--- src/rtl/pdp6_dly_pkg.sv ---
// Shared constants and tap-length helper for the PDP-6 pulse delay line.
// Optional level outputs are enabled with the DLY_LEVEL_EN macro.
package pdp6_dly_pkg;

    localparam int unsigned CLK_NS_DEF = 10;
    localparam int unsigned D1_NS_DEF  = 100;
    localparam int unsigned D2_NS_DEF  = 150;

    // Whole clock cycles covering d_ns, never fewer than one.
    function automatic int unsigned dly_cycles(
        input int unsigned d_ns,
        input int unsigned clk_ns
    );
        int unsigned c;
        if (clk_ns == 0) begin
            c = 1;
        end else begin
            c = (d_ns + clk_ns - 1) / clk_ns;
        end
        if (c == 0) begin
            c = 1;
        end
        return c;
    endfunction

endpackage

--- src/rtl/dly_tap.sv ---
// One retriggerable delay tap: a start loads N, the 1->0 step emits a pulse.
// With DLY_LEVEL_EN the tap also exports a busy level.
module dly_tap
    import pdp6_dly_pkg::*;
#(
    parameter int unsigned N = 1
) (
    input  logic clk,
    input  logic reset,
    input  logic start,
`ifdef DLY_LEVEL_EN
    output logic level,
`endif
    output logic pulse
);

    localparam int unsigned NN = (N < 1) ? 1 : N;
    localparam int unsigned W  = $clog2(NN + 1);
    localparam logic [W-1:0] LOAD = W'(NN);
    localparam logic [W-1:0] ONE  = W'(1);
    localparam logic [W-1:0] ZERO = '0;

    logic [W-1:0] cnt_q;
    logic [W-1:0] cnt_d;
    logic         pulse_q;
    logic         pulse_d;

    // A start on the terminal step reloads and suppresses the pulse.
    always_comb begin
        cnt_d   = cnt_q;
        pulse_d = 1'b0;
        if (start) begin
            cnt_d = LOAD;
        end else if (cnt_q != ZERO) begin
            cnt_d   = cnt_q - ONE;
            pulse_d = (cnt_q == ONE);
        end
    end

    always_ff @(posedge clk or posedge reset) begin
        if (reset) begin
            cnt_q   <= ZERO;
            pulse_q <= 1'b0;
        end else begin
            cnt_q   <= cnt_d;
            pulse_q <= pulse_d;
        end
    end

    assign pulse = pulse_q;

`ifdef DLY_LEVEL_EN
    logic level_q;
    logic level_d;

    always_comb begin
        level_d = (cnt_d != ZERO);
    end

    always_ff @(posedge clk or posedge reset) begin
        if (reset) begin
            level_q <= 1'b0;
        end else begin
            level_q <= level_d;
        end
    end

    assign level = level_q;
`endif

endmodule

--- src/rtl/pulse_dly_100_150.sv ---
// Two-tap retriggerable pulse delay (100 ns / 150 ns) for PDP-6 timing.
// Define DLY_LEVEL_EN to add the lv100ns / lv150ns level outputs.
module pulse_dly_100_150
    import pdp6_dly_pkg::*;
#(
    parameter int unsigned CLK_NS = CLK_NS_DEF,
    parameter int unsigned D1_NS  = D1_NS_DEF,
    parameter int unsigned D2_NS  = D2_NS_DEF
) (
    input  logic clk,
    input  logic reset,
    input  logic trig,
`ifdef DLY_LEVEL_EN
    output logic lv100ns,
    output logic lv150ns,
`endif
    output logic out100ns,
    output logic out150ns
);

    localparam int unsigned N1 = dly_cycles(D1_NS, CLK_NS);
    localparam int unsigned N2 = dly_cycles(D2_NS, CLK_NS);

    logic trig_d_q;
    logic trig_d_d;
    logic trigger;

    // trig_d resets high so a level already present at release is ignored.
    always_comb begin
        trig_d_d = trig;
        trigger  = trig & ~trig_d_q;
    end

    always_ff @(posedge clk or posedge reset) begin
        if (reset) begin
            trig_d_q <= 1'b1;
        end else begin
            trig_d_q <= trig_d_d;
        end
    end

    dly_tap #(
        .N(N1)
    ) u_tap1 (
        .clk  (clk),
        .reset(reset),
        .start(trigger),
`ifdef DLY_LEVEL_EN
        .level(lv100ns),
`endif
        .pulse(out100ns)
    );

    dly_tap #(
        .N(N2)
    ) u_tap2 (
        .clk  (clk),
        .reset(reset),
        .start(trigger),
`ifdef DLY_LEVEL_EN
        .level(lv150ns),
`endif
        .pulse(out150ns)
    );

endmodule

--- config.mk ---
export PLATFORM = ihp-sg13g2
export DESIGN_NAME = pulse_dly_100_150
export DESIGN_NICKNAME = d
export VERILOG_FILES = /design/src/rtl/pdp6_dly_pkg.sv /design/src/rtl/dly_tap.sv /design/src/rtl/pulse_dly_100_150.sv
export SDC_FILE = /design/constraint.sdc
export NUM_CORES = 1
export LEC_CHECK = 0
export BUFFER_PORTS_ARGS = -buffer_cell sg13g2_buf_2
export CAP_MARGIN = 20
export CELL_PAD_IN_SITES_DETAIL_PLACEMENT = 0
export CELL_PAD_IN_SITES_GLOBAL_PLACEMENT = 1
export CORE_AREA = 20 20 83 86
export DETAILED_ROUTE_END_ITERATION = 8
export DIE_AREA = 0 0 103 106
export PLACE_DENSITY_LB_ADDON = 0.05
export SYNTH_ARGS = -nofsm -noshare
export SYNTH_HDL_FRONTEND = slang
export SYNTH_SLANG_ARGS = --single-unit
--- constraint.sdc ---
create_clock -name clk -period 1 [get_ports clk]
set_clock_uncertainty 0.2 [all_clocks]
set_input_delay 0.2 -clock clk [delete_from_list [all_inputs] [get_ports clk]]
set_output_delay 0.2 -clock clk [all_outputs]
set_load 0.01 [all_outputs]
# Word-level counts from Yosys, hierarchy flattened
# Index checks and enable logic that the tools add are counted.
[classes]
add_sub_neg = 2
eq_ne = 2
n_mux = 8
bitwise_logic = 2
n_reduce_logical = 4
[op_table]
columns = ["op", "n"]
rows = [
  ["$mux 4", 4],
  ["$eq 4x1->1 const B", 2],
  ["$reduce_bool 4->1", 2],
  ["$sub 4x1->4 const B", 2],
  ["$mux 1", 4],
  ["$reduce_bool 2->1", 2],
  ["$and 1x1->1", 1],
  ["$not 1->1", 1],
]
[totals]
register_bits = 11
input_bits = 3

# Depth between registers and ports, before layout
# Gate-level depths: netlist of run 1.
[logic_depth]
ltp_word = 3
mapped_depth = 3
ltp_nobuf = 3

# Modules after synthesis
# A second synthesis of run 1 with hierarchy kept.
[unflattened]
cells_unflattened = 43
area_unflattened_um2 = 829.2
[modules_own_cells]
columns = ["module", "instances", "cells_each", "area_per_inst_um2"]
rows = [
  ["dly_tap (u_tap2)", 1, 20, 381.0],
  ["dly_tap (u_tap1)", 1, 19, 379.2],
  ["pulse_dly_100_150", 1, 4, 68.9],
]

# Worst setup path after synthesis of run 1
# No wires, ideal clock.
[synth_path]
path_kind = "register -> register"
start = "reg u_tap2.cnt_q[1]"
end = "reg u_tap2.pulse_q (netlist: u_tap2.pulse)"
setup_ps = 118
t_arrival_ps = 426
path_slack_ps = 256
stages_incl_launch_ff = 3
path_buffers = 0
period_less_slack_ps = 744
cell_sequence = "dfrbpq_1 > nor3_2 > and3_1"
[synth_via]
elab_chain_cells = 3
elab_cells_between_ends = 4
cone_classes = "eq/ne: 1; mux: 2; reduce/logical: 1"
[synth_rtl]
columns = ["item", "line", "text"]
rows = [
  ["from (decl)", "dly_tap.sv:23", "logic [W-1:0] cnt_q;"],
  ["from (signal assigned)", "dly_tap.sv:45", "cnt_q <= cnt_d;"],
  ["$eq 4x1->1 or $reduce_bool 4->1 (tied branches)", "dly_tap.sv:36, dly_tap.sv:34", ""],
  ["$mux 1 (*)", "dly_tap.sv:34", "end else if (cnt_q != ZERO) begin"],
  ["$mux 1 (*)", "dly_tap.sv:32", "if (start) begin"],
  ["named net u_tap2.pulse_d", "dly_tap.sv:26", "logic pulse_d;"],
  ["to (signal assigned)", "dly_tap.sv:46", "pulse_q <= pulse_d;"],
  ["to (decl)", "dly_tap.sv:25", "logic pulse_q;"],
]
# Mark *: on every way through the listed nets, which the timed path passes. The rest lies on a longest branch.
# A chain may end at the register's enable or synchronous reset.

# Worst setup path after layout of run 1
[layout_path]
start = "reg u_tap1.pulse_q (netlist: u_tap1.pulse)"
end = "out out100ns"
[layout_lines]
columns = ["item", "line", "text"]
rows = [
  ["from (decl)", "dly_tap.sv:25", ""],
  ["from (signal assigned)", "dly_tap.sv:46", ""],
  ["to (decl)", "pulse_dly_100_150.sv:17", "output logic out100ns,"],
]
# No word-level cell between the ends.

==> results of run 1 <==
[synthesized netlist by cell type]
master    number
a21oi_1        1
and3_1         2
dfrbpq_1      11
inv_1          5
nand2_1        3
nand2_2        1
nand3_1        3
nand3b_1       1
nor2_1         1
nor2_2         1
nor3_1         2
nor3_2         3
o21ai_1        7
[placed cells by master, fill, tap and decap left out, drive strengths merged]
| cell type | count |
|---|---|
| nand3b | 1 |
| nand2 | 4 |
| nor3 | 5 |
| buf | 9 |
| nand3 | 3 |
| and3 | 2 |
| o21ai | 7 |
| nor2 | 2 |
| inv | 6 |
| dlygate4sd3 | 1 |
| a21oi | 1 |
| dfrbpq | 11 |
[cell families after synthesis]
family / share of synthesized area
DFF: 0.656
buffers and inverters: 0.0331
AOI/OAI and AO/OA: 0.0883
and+or+nand+nor: 0.223
[final timing paths]
| check | from | endpoint | slack, ns | cells after the start |
|---|---|---|---|---|
| max | u_tap1.pulse$_DFF_PP0_ | out100ns | 0.17 | 1 |
| min | trig | u_tap1.cnt_q[3]$_DFFE_PP0P_ | 0.03 | 3 |
| max reg2reg | u_tap1.cnt_q[1]$_DFFE_PP0P_ | u_tap1.pulse$_DFF_PP0_ | 0.19 | 2 |
| min in group asynchronous | reset | u_tap1.cnt_q[2]$_DFFE_PP0P_ | 0.12 | 2 |
| min reg2reg | trig_d_q$_DFF_PP1_ | u_tap1.cnt_q[3]$_DFFE_PP0P_ | 0.13 | 2 |
| max in group asynchronous | reset | u_tap2.pulse$_DFF_PP0_ | 0.36 | 3 |
[layer usage]
metal | GRT usage | wire, µm | vias up | part of all wire
Metal1 | - | - | 170 | -
Metal2 | 0.0405 | 538 | 142 | 0.45
Metal5 | 0 | 0 | - | 0
Metal3 | 0.0332 | 638 | 4 | 0.54
Metal4 | 0 | 12 | 0 | 0.010
[through the flow]
stage / total power (W) / util
after floorplan: 0.00101 / -
after global placement: 0.00106 / 0.236
after detailed placement: 0.00108 / 0.236
after CTS: 0.00123 / 0.249
after global routing: 0.00129 / 0.249
final: 0.00122 / 0.249
[layout make-up]
cell class                      instances  area, µm²  share of cell area
Clock buffer                            3       27.2              0.0290
Sequential cell                        11        539               0.574
Inverter                                5       27.2              0.0290
Multi-Input combinational cell         25        256               0.273
Timing Repair Buffer                    7       83.5              0.0890
Clock inverter                          1       5.44             0.00580
[report_power, final]
part / internal (W) / total [W] / switching [W]
clock: 0.0000629 / 0.000152 / 0.0000891
combinational: 0.0000919 / 0.000168 / 0.0000762
sequential: 0.000782 / 0.000901 / 0.000119
[flip-flops by register name (all words and copies together) (netlist names)]
register      count
u_tap1.cnt_q      4
u_tap2.cnt_q      4
trig_d_q          1
u_tap1.pulse      1
u_tap2.pulse      1
==> summary.txt, run 1 <==
Placement
  • Hpwl dp: 904 µm
  • Dpl ws: 0.130 ns
  • Final GP Congestion: 0.469
  • Placed insts: 47
  • Area after DPL: just under 900 µm²
  • Port bufs: 4

Timing
  • Slew headroom: 0.949
  • Setup Total Neg Slack: 0 ns
  • Final period utilization: 0.826
  • Max Clock Freq: roughly 1200 MHz
  • Max-fanout violation count: 0
  • Setup WS post-layout: 0.174 ns
  • Setup-failing EPs final: 0
  • Unrepaired setup endpoints after global routing: false
  • Least-Margin Pin Slew: 0.128 ns
  • Min cycle time layout: a little over 0.8 ns
  • Hold WS: 0.0340 ns
  • Max-slew violations: 0
  • Fin. Hold Viols: 0

Floorplanning
  • Die Wd: 103 µm
  • DIE AREA: 0.0109 mm²
  • Num tapcells: 0
  • Core area: roughly 0.0038 mm²
  • # IOs: 5
  • Initial Util: 0.218
  • Height of the die: 106 µm
  • Row cnt: 16

Route
  • Routed WL: 1190 µm
  • Residual DRC: 0
  • Initial DRC count: 10
  • Pre-antenna DRT Iters: 4
  • Vias: between 300 and 400
  • Via density: 6.08
  • Post-route ant nets: 0
  • WL/cell: 22.9 µm

Flow run
  • Max Cap Violations: 0

Setup path
  • CP cell instances: buf_2
  • Crit path max fanout: 1
  • Delay of the slowest cell on the worst path: 0.19 ns
  • Worst endpoint data arrival time: 0.43 ns
  • Slowest CP cell: dfrbpq_1
  • CP delay by family, top: flip-flops
  • Critical path class: reg -> out
  • Crit path buffers/inverters: 1
  • Crit end category: primary output
  • CP Launch Type: register
  • WP data required: 0.60 ns

Synthesis
  • Yosys warns: 1
  • Top area cells in the synthesized netlist: dfrbpq_1 (66%), o21ai_1 (7.7%), nor3_2 (6.0%), inv_1 (3.3%), nand3_1 (3.3%)
  • Seq cells post-synth: 11
  • Synthesized Nets: between 40 and 50
  • Synth Instances: 41
  • Distinct cells, synth: 13
  • Avg Cell Area, Syn: 20.0 µm²
  • Post-synthesis sequential area ratio: 0.656
  • Top cell type's share of synthesized area: 0.656
  • Post-Syn Area: 822 µm²
  • Post-synth top area cell: dfrbpq_1

Finish
  • Share of layout cells above drive strength 1: 0.250
  • Final Non-Filler Cells: between 50 and 60
  • Final net count: 56
  • Diodes inserted: 0
  • Finished Cell Area: 938 µm²
  • Fillers: about 270
  • Area grow syn2layout: 14.1%

Pwr
  • LEAKAGE: 178 nW
  • Peak supply drop: 3350 µV
  • PD cells: 1300 mW/mm²

CTS
  • Post-CTS Setup Inserts: 0
  • CTS clock-pin slew for the worst setup and hold paths: 0.06 ns
  • CTS tree: done
  • Worst-Skew Late Latency: 0.16 ns
  • H-tree depth: 1
  • Clock sink count: 11
  • CTS root buf: buf_2
  • Clock Path Buffers: 2
  • CTS Hold Bufs: 1
  • Inserted Clock Buffers: 3
  • Post-cts resize count: 0

Global routing
  • Largest net degree at the start of global routing: 9
  • Number of antenna violations at the first check in global routing: 0
  • GRT Residual Overflow: 0
  • Global-route wire length before repair: 2020 µm
  • GR Util All Layers: 0.0182
  • Vias in the first global route: roughly 350

Run status
  • Run status: complete, no violations

Hold path
  • HP Class: in -> reg
Power figures use the tool's default switching activity.
==> inputs of run 2 (changes only) <==
==> constraint.sdc (replaced) <==
create_clock -name clk -period 0.8 [get_ports clk]
set_clock_uncertainty 0.2 [all_clocks]
set_input_delay 0.16 -clock clk [delete_from_list [all_inputs] [get_ports clk]]
set_output_delay 0.16 -clock clk [all_outputs]
set_load 0.01 [all_outputs]
==> summary.txt, run 2 (synthesis results as in run 1) <==
Run status
  • Run status: finished with violations (was complete, no violations)
  • Failing checks: negative setup slack

Hold path
  • Worst hold endpoint: u_tap2.cnt_q[0]$_DFFE_PP0P_ (was u_tap1.cnt_q[3]$_DFFE_PP0P_)
  • Number of cells on the worst hold path: 3 (unchanged)
  • HP Class: in -> reg (unchanged)
  • Beginning of the worst hold path: trig (unchanged)

Setup path
  • Critical path class: reg -> reg (was reg -> out)
  • Crit path max fanout: 5 (was 1)
  • CP Launch Type: register (unchanged)
  • Reg2Reg Setup Slack: -0.006 ns (was 0.19 ns)
  • Crit end category: register (was primary output)
  • R2R depth: 4 (was 2)
  • Reg2reg end: u_tap1.cnt_q[0]$_DFFE_PP0P_ (was u_tap1.pulse$_DFF_PP0_)
  • WP data required: 0.64 ns (was 0.60 ns)
  • Worst R2R Start: u_tap1.cnt_q[1]$_DFFE_PP0P_ (unchanged)
  • Worst endpoint data arrival time: 0.65 ns (was 0.43 ns)

CTS
  • CTS clock-pin slew for the worst setup and hold paths: 0.07 ns (was 0.06 ns)
  • Clock Path Buffers: 2 (unchanged)
  • CTS root buf: buf_2 (unchanged)
  • Clock sink count: 11 (unchanged)
  • CTS tree: done (unchanged)
  • Inserted Clock Buffers: 3 (unchanged)
  • H-tree depth: 1 (unchanged)
  • Worst-Skew Late Latency: 0.16 ns (about the same)

Floorplanning
  • Num tapcells: 0 (unchanged)
  • DIE AREA: 0.0109 mm² (unchanged)
  • # IOs: 5 (unchanged)
  • Initial Util: 0.218 (unchanged)
  • Die Wd: 103 µm (unchanged)
  • Height of the die: 106 µm (unchanged)
  • Core area: 0.00377 mm² (unchanged)
  • Row cnt: 16 (unchanged)

Placement
  • Hpwl dp: 861 µm (was 904 µm)
  • Area after DPL: 891 µm² (was 889 µm²)
  • Port bufs: 4 (unchanged)
  • Final GP Congestion: 0.468 (was 0.469)

Global routing
  • GR Util All Layers: 0.0162 (was 0.0182)
  • Largest net degree at the start of global routing: 9 (unchanged)
  • GRT Residual Overflow: 0 (unchanged)
  • Global-route wire length before repair: 1820 µm (was 2020 µm)
  • Vias in the first global route: 330 (was 352)
  • Number of antenna violations at the first check in global routing: 0 (unchanged)

Timing
  • Unrepaired setup endpoints after global routing: true (was false)
  • Setup WS post-layout: -0.00597 ns (was 0.174 ns)
  • Least-Margin Pin Slew: 0.115 ns (was 0.128 ns)
  • Max-fanout violation count: 0 (unchanged)
  • Setup-failing EPs final: 2 (was 0)
  • Slew headroom: 0.954 (was 0.949)
  • Max Clock Freq: 1240 MHz
  • Fin. Hold Viols: 0 (unchanged)
  • Final period utilization: 1.01
  • Max-slew violations: 0 (unchanged)
  • Min cycle time layout: 0.806 ns

Route
  • Pre-antenna DRT Iters: 4 (unchanged)
  • Via density: 5.66 (was 6.08)
  • Residual DRC: 0 (unchanged)
  • WL/cell: 21.0 µm (was 22.9 µm)
  • Post-route ant nets: 0 (unchanged)
  • Vias: 345 (was 316)
  • Initial DRC count: 30 (was 10)
  • Routed WL: 1280 µm (was 1190 µm)

Finish
  • Core Util, Final: 0.265 (was 0.249)
  • FF+latch area: 550 µm² (was 539 µm²)
  • Biggest regs: u_tap1.cnt_q (4), u_tap2.cnt_q (4) (unchanged)
  • Most frequent cells in the layout: buf_2 (9), buf_1 (9), o21ai_1 (7) (was dfrbpq_1 (11), o21ai_1 (7), buf_2 (7))
  • Share of layout cells above drive strength 1: 0.328 (was 0.250)
  • Footprint of the multi-input gates: 256 µm² (unchanged)
  • Area grow syn2layout: 21.9% (was 14.1%)
  • Finished Cell Area: 0.00100 mm² (was 938 µm²)
  • Fillers: 269 (was 271)
  • Diodes inserted: 0 (unchanged)
  • Final net count: 65 (was 56)

Pwr
  • Peak supply drop: 5730 µV (was 3350 µV)
  • PD cells: 1630 mW/mm² (was 1300 mW/mm²)
  • LEAKAGE: 174 nW (was 178 nW)

Flow run
  • Max Cap Violations: 0 (unchanged)
[run 2: cell types whose count changed in the layout (fill, tap and decap cells not counted), sizes merged]
cell	before	now
buf	9	18
[run 2: what timing repair did]
item	in CTS	in global routing
setup buffers	0	7
hold buffers	1	0
endpoints found under the setup margin	5	8
pin swaps	0	7
endpoints found under the hold margin	1	0
gates resized for setup	3	3
[run 2: area by class of cell]
type                       count  share of cell area
clock buffer                   3              0.0272
inverter                       5              0.0272
multi-input combinational     25               0.255
sequential                    11               0.549
timing repair buffer          16               0.136
clock inverter                 1             0.00543
[run 2: routing by layer]
layer	wire length, µm	global-route usage	part of all wire
Metal5	0	0	0
Metal4	3	0	0.0023
Metal3	642	0.0309	0.50
Metal2	634	0.0340	0.50
[run 2: stage by stage]
stage | hold WS [ns] | setup TNS (ns) | power, W | setup slack [ns] | instances
after global routing | 0.0261 | -0.255 | 0.00172 | -0.0734 | 61
after floorplan | 0.0108 | 0 | 0.00127 | 0.0562 | 41
after global placement | 0.0840 | 0 | 0.00134 | 0.0132 | 49
after CTS | 0.0173 | -0.00231 | 0.00155 | -0.00231 | 54
final | 0.0215 | -0.0118 | 0.00163 | -0.00597 | 61
after detailed placement | 0.0895 | -0.0236 | 0.00135 | -0.0158 | 49
[run 2: worst max path at each step]
stage | start | end | slack [ns]
2_1_floorplan | u_tap2.cnt_q[1]$_DFFE_PP0P_ | u_tap2.pulse$_DFF_PP0_ | 0.06
3_3_place_gp | trig | u_tap1.cnt_q[3]$_DFFE_PP0P_ | 0.01
3_5_place_dp | trig | u_tap1.cnt_q[3]$_DFFE_PP0P_ | -0.02
4_1_cts | u_tap1.pulse$_DFF_PP0_ | out100ns | -0.002
5_1_grt | u_tap1.cnt_q[1]$_DFFE_PP0P_ | u_tap1.cnt_q[2]$_DFFE_PP0P_ | -0.07
6_report | u_tap1.cnt_q[1]$_DFFE_PP0P_ | u_tap1.cnt_q[0]$_DFFE_PP0P_ | -0.006
[run 2: worst max-delay path, stage by stage, from the launching register on]
cell and delay (ns):
dfrbpq_2 0.22, buf_1 0.09, nor3_2 0.04, buf_1 0.07, nor3_1 0.07
[run 2: power breakdown]
| group | internal, W | total (W) | switching [W] |
|---|---|---|---|
| sequential | 0.00100 | 0.00114 | 0.000138 |
| combinational | 0.000165 | 0.000297 | 0.000132 |
| clock | 0.0000788 | 0.000195 | 0.000116 |
==> inputs of run 3 (changes only) <==
--- a/config.mk
+++ b/config.mk
@@ -13,6 +13,7 @@
 export DETAILED_ROUTE_END_ITERATION = 8
 export DIE_AREA = 0 0 103 106
 export PLACE_DENSITY_LB_ADDON = 0.05
+export SKIP_CTS_REPAIR_TIMING = 1
 export SYNTH_ARGS = -nofsm -noshare
 export SYNTH_HDL_FRONTEND = slang
 export SYNTH_SLANG_ARGS = --single-unit
==> summary.txt, run 3 (synthesis results as in run 1) <==
Floorplanning
  • Die Wd: 103 µm (unchanged)
  • DIE AREA: 0.0109 mm² (unchanged)
  • Row cnt: 16 (unchanged)
  • Num tapcells: 0 (unchanged)
  • # IOs: 5 (unchanged)
  • Initial Util: 0.218 (unchanged)
  • Core area: 0.00377 mm² (unchanged)
  • Height of the die: 106 µm (unchanged)

Run status
  • Run status: finished with violations (unchanged)
  • Failing checks: negative setup slack (unchanged)

Setup path
  • CP most frequent cell: buf_1 (unchanged)
  • Crit path buffers/inverters: 2 (unchanged)
  • CP cell instances: buf_1 > nor3_2 > buf_1 > nor3_1 (unchanged)
  • CP Launch Type: register (unchanged)
  • Slowest CP cell: dfrbpq_2 (unchanged)
  • Delay of the slowest cell on the worst path: 0.22 ns (about the same)
  • Critical path class: reg -> reg (unchanged)
  • Crit path max fanout: 5 (unchanged)
  • Crit end category: register (unchanged)
  • Worst endpoint data arrival time: 0.65 ns (about the same)
  • CP delay by family, top: flip-flops (unchanged)
  • WP data required: 0.64 ns (about the same)

Route
  • Post-route ant nets: 0 (unchanged)
  • Routed wl Metal4: 0 µm (was 3 µm)
  • Initial DRC count: 12 (was 30)
  • Top Layer Used: Metal3 (was Metal4)
  • Metal3 wire length: 637 µm (was 642 µm)
  • Via density: 5.54 (was 5.66)
  • Pre-antenna DRT Iters: 4 (unchanged)
  • Wire length on Metal2: 638 µm (was 634 µm)
  • Residual DRC: 0 (unchanged)
  • WL/cell: 20.9 µm (was 21.0 µm)
  • Vias: 338 (was 345)
  • Routed WL: 1280 µm (about the same)

Finish
  • Biggest regs: u_tap1.cnt_q (4), u_tap2.cnt_q (4) (unchanged)
  • Final Non-Filler Cells: 61 (unchanged)
  • Diodes inserted: 0 (unchanged)
  • Final net count: 65 (unchanged)
  • Most frequent cells in the layout: buf_2 (9), buf_1 (9), o21ai_1 (7) (unchanged)
  • Share of layout cells above drive strength 1: 0.328 (unchanged)
  • Area grow syn2layout: 21.9% (unchanged)

Timing
  • Least-Margin Pin Slew: 0.114 ns (was 0.115 ns)
  • Max Clock Freq: 1240 MHz (about the same)
  • Slew headroom: 0.954 (about the same)
  • Hold WS: 0.0209 ns (was 0.0215 ns)
  • Setup Total Neg Slack: -0.0178 ns (was -0.0118 ns)
  • Max-fanout violation count: 0 (unchanged)
  • Setup WS post-layout: -0.00962 ns (was -0.00597 ns)
  • Final period utilization: 1.01 (about the same)
  • Unrepaired setup endpoints after global routing: true (unchanged)
  • Fin. Hold Viols: 0 (unchanged)
  • Min cycle time layout: 0.810 ns (was 0.806 ns)
  • Setup-failing EPs final: 2 (unchanged)
  • Max-slew violations: 0 (unchanged)

Pwr
  • Total power: 0.00163 W (about the same)
  • Peak supply drop: 5710 µV (was 5730 µV)
  • LEAKAGE: 174 nW (about the same)
  • PD cells: 1630 mW/mm² (about the same)

CTS
  • Inserted Clock Buffers: 3 (unchanged)
  • CTS tree: done (unchanged)
  • Clock sink count: 11 (unchanged)
  • H-tree depth: 1 (unchanged)
  • CTS root buf: buf_2 (unchanged)
  • CTS clock-pin slew for the worst setup and hold paths: 0.07 ns (about the same)
  • Worst-Skew Late Latency: 0.16 ns (about the same)
  • Clock Path Buffers: 2 (unchanged)

Global routing
  • Largest net degree at the start of global routing: 9 (unchanged)
  • Global-route wire length before repair: 1810 µm (was 1820 µm)
  • Vias in the first global route: 325 (was 330)
  • Number of antenna violations at the first check in global routing: 0 (unchanged)
  • GRT Residual Overflow: 0 (unchanged)
  • GR Util All Layers: 0.0161 (was 0.0162)

Placement
  • Hpwl dp: 861 µm (unchanged)
  • Placed insts: 49 (unchanged)
  • Port bufs: 4 (unchanged)
  • Final GP Congestion: 0.468 (unchanged)

Hold path
  • HP Class: in -> reg (unchanged)

Flow run
  • Max Cap Violations: 0 (unchanged)
## run 3: worst paths after layout
check                                       startpoint                           to  slack (ns)  cells past startpoint
hold reg to reg            u_tap2.cnt_q[3]$_DFFE_PP0P_  u_tap2.cnt_q[3]$_DFFE_PP0P_        0.14                      2
hold / removal                                    trig  u_tap2.cnt_q[0]$_DFFE_PP0P_        0.02                      3
max in group asynchronous                        reset       u_tap2.pulse$_DFF_PP0_        0.25                      3
setup reg to reg           u_tap1.cnt_q[1]$_DFFE_PP0P_  u_tap1.cnt_q[0]$_DFFE_PP0P_       -0.01                      4
setup / recovery           u_tap1.cnt_q[1]$_DFFE_PP0P_  u_tap1.cnt_q[0]$_DFFE_PP0P_       -0.01                      4
min in group asynchronous                        reset  u_tap1.cnt_q[0]$_DFFE_PP0P_        0.12                      3
## run 3: power breakdown
part | internal (W) | switching, W
combinational | 0.000165 | 0.000132
sequential | 0.00100 | 0.000139
clock | 0.0000788 | 0.000116
total | 0.00124 | 0.000388
## run 3: metal layers
metal   up-vias  GRT usage
Metal1      188          -
Metal3        0     0.0306
Metal4        0          0
Metal2      150     0.0340
Metal5        -          0
## run 3: metrics by stage
stage                util  cell area (µm²)  worst slack, ns
CTS                 0.245              924          -0.0120
global placement    0.236              891           0.0132
detailed placement  0.236              891          -0.0158
finish              0.265             1000         -0.00962
global route        0.265             1000          -0.0734
floorplan               -              822           0.0562
## run 3: layout make-up
cell class | count | area [µm²]
Timing Repair Buffer | 16 | 136
Clock buffer | 3 | 27.2
Inverter | 5 | 27.2
Clock inverter | 1 | 5.44
Fill cell | 271 | 2770
Sequential cell | 11 | 550
Multi-Input combinational cell | 25 | 256
## run 3: tightest hold or removal path, delay by kind of cell
kind,cells,cell delay [ns]
AO/OA/AOI/OAI,1,0.05
buffers and inverters,1,0.06
AND/OR/NAND/NOR,1,0.08
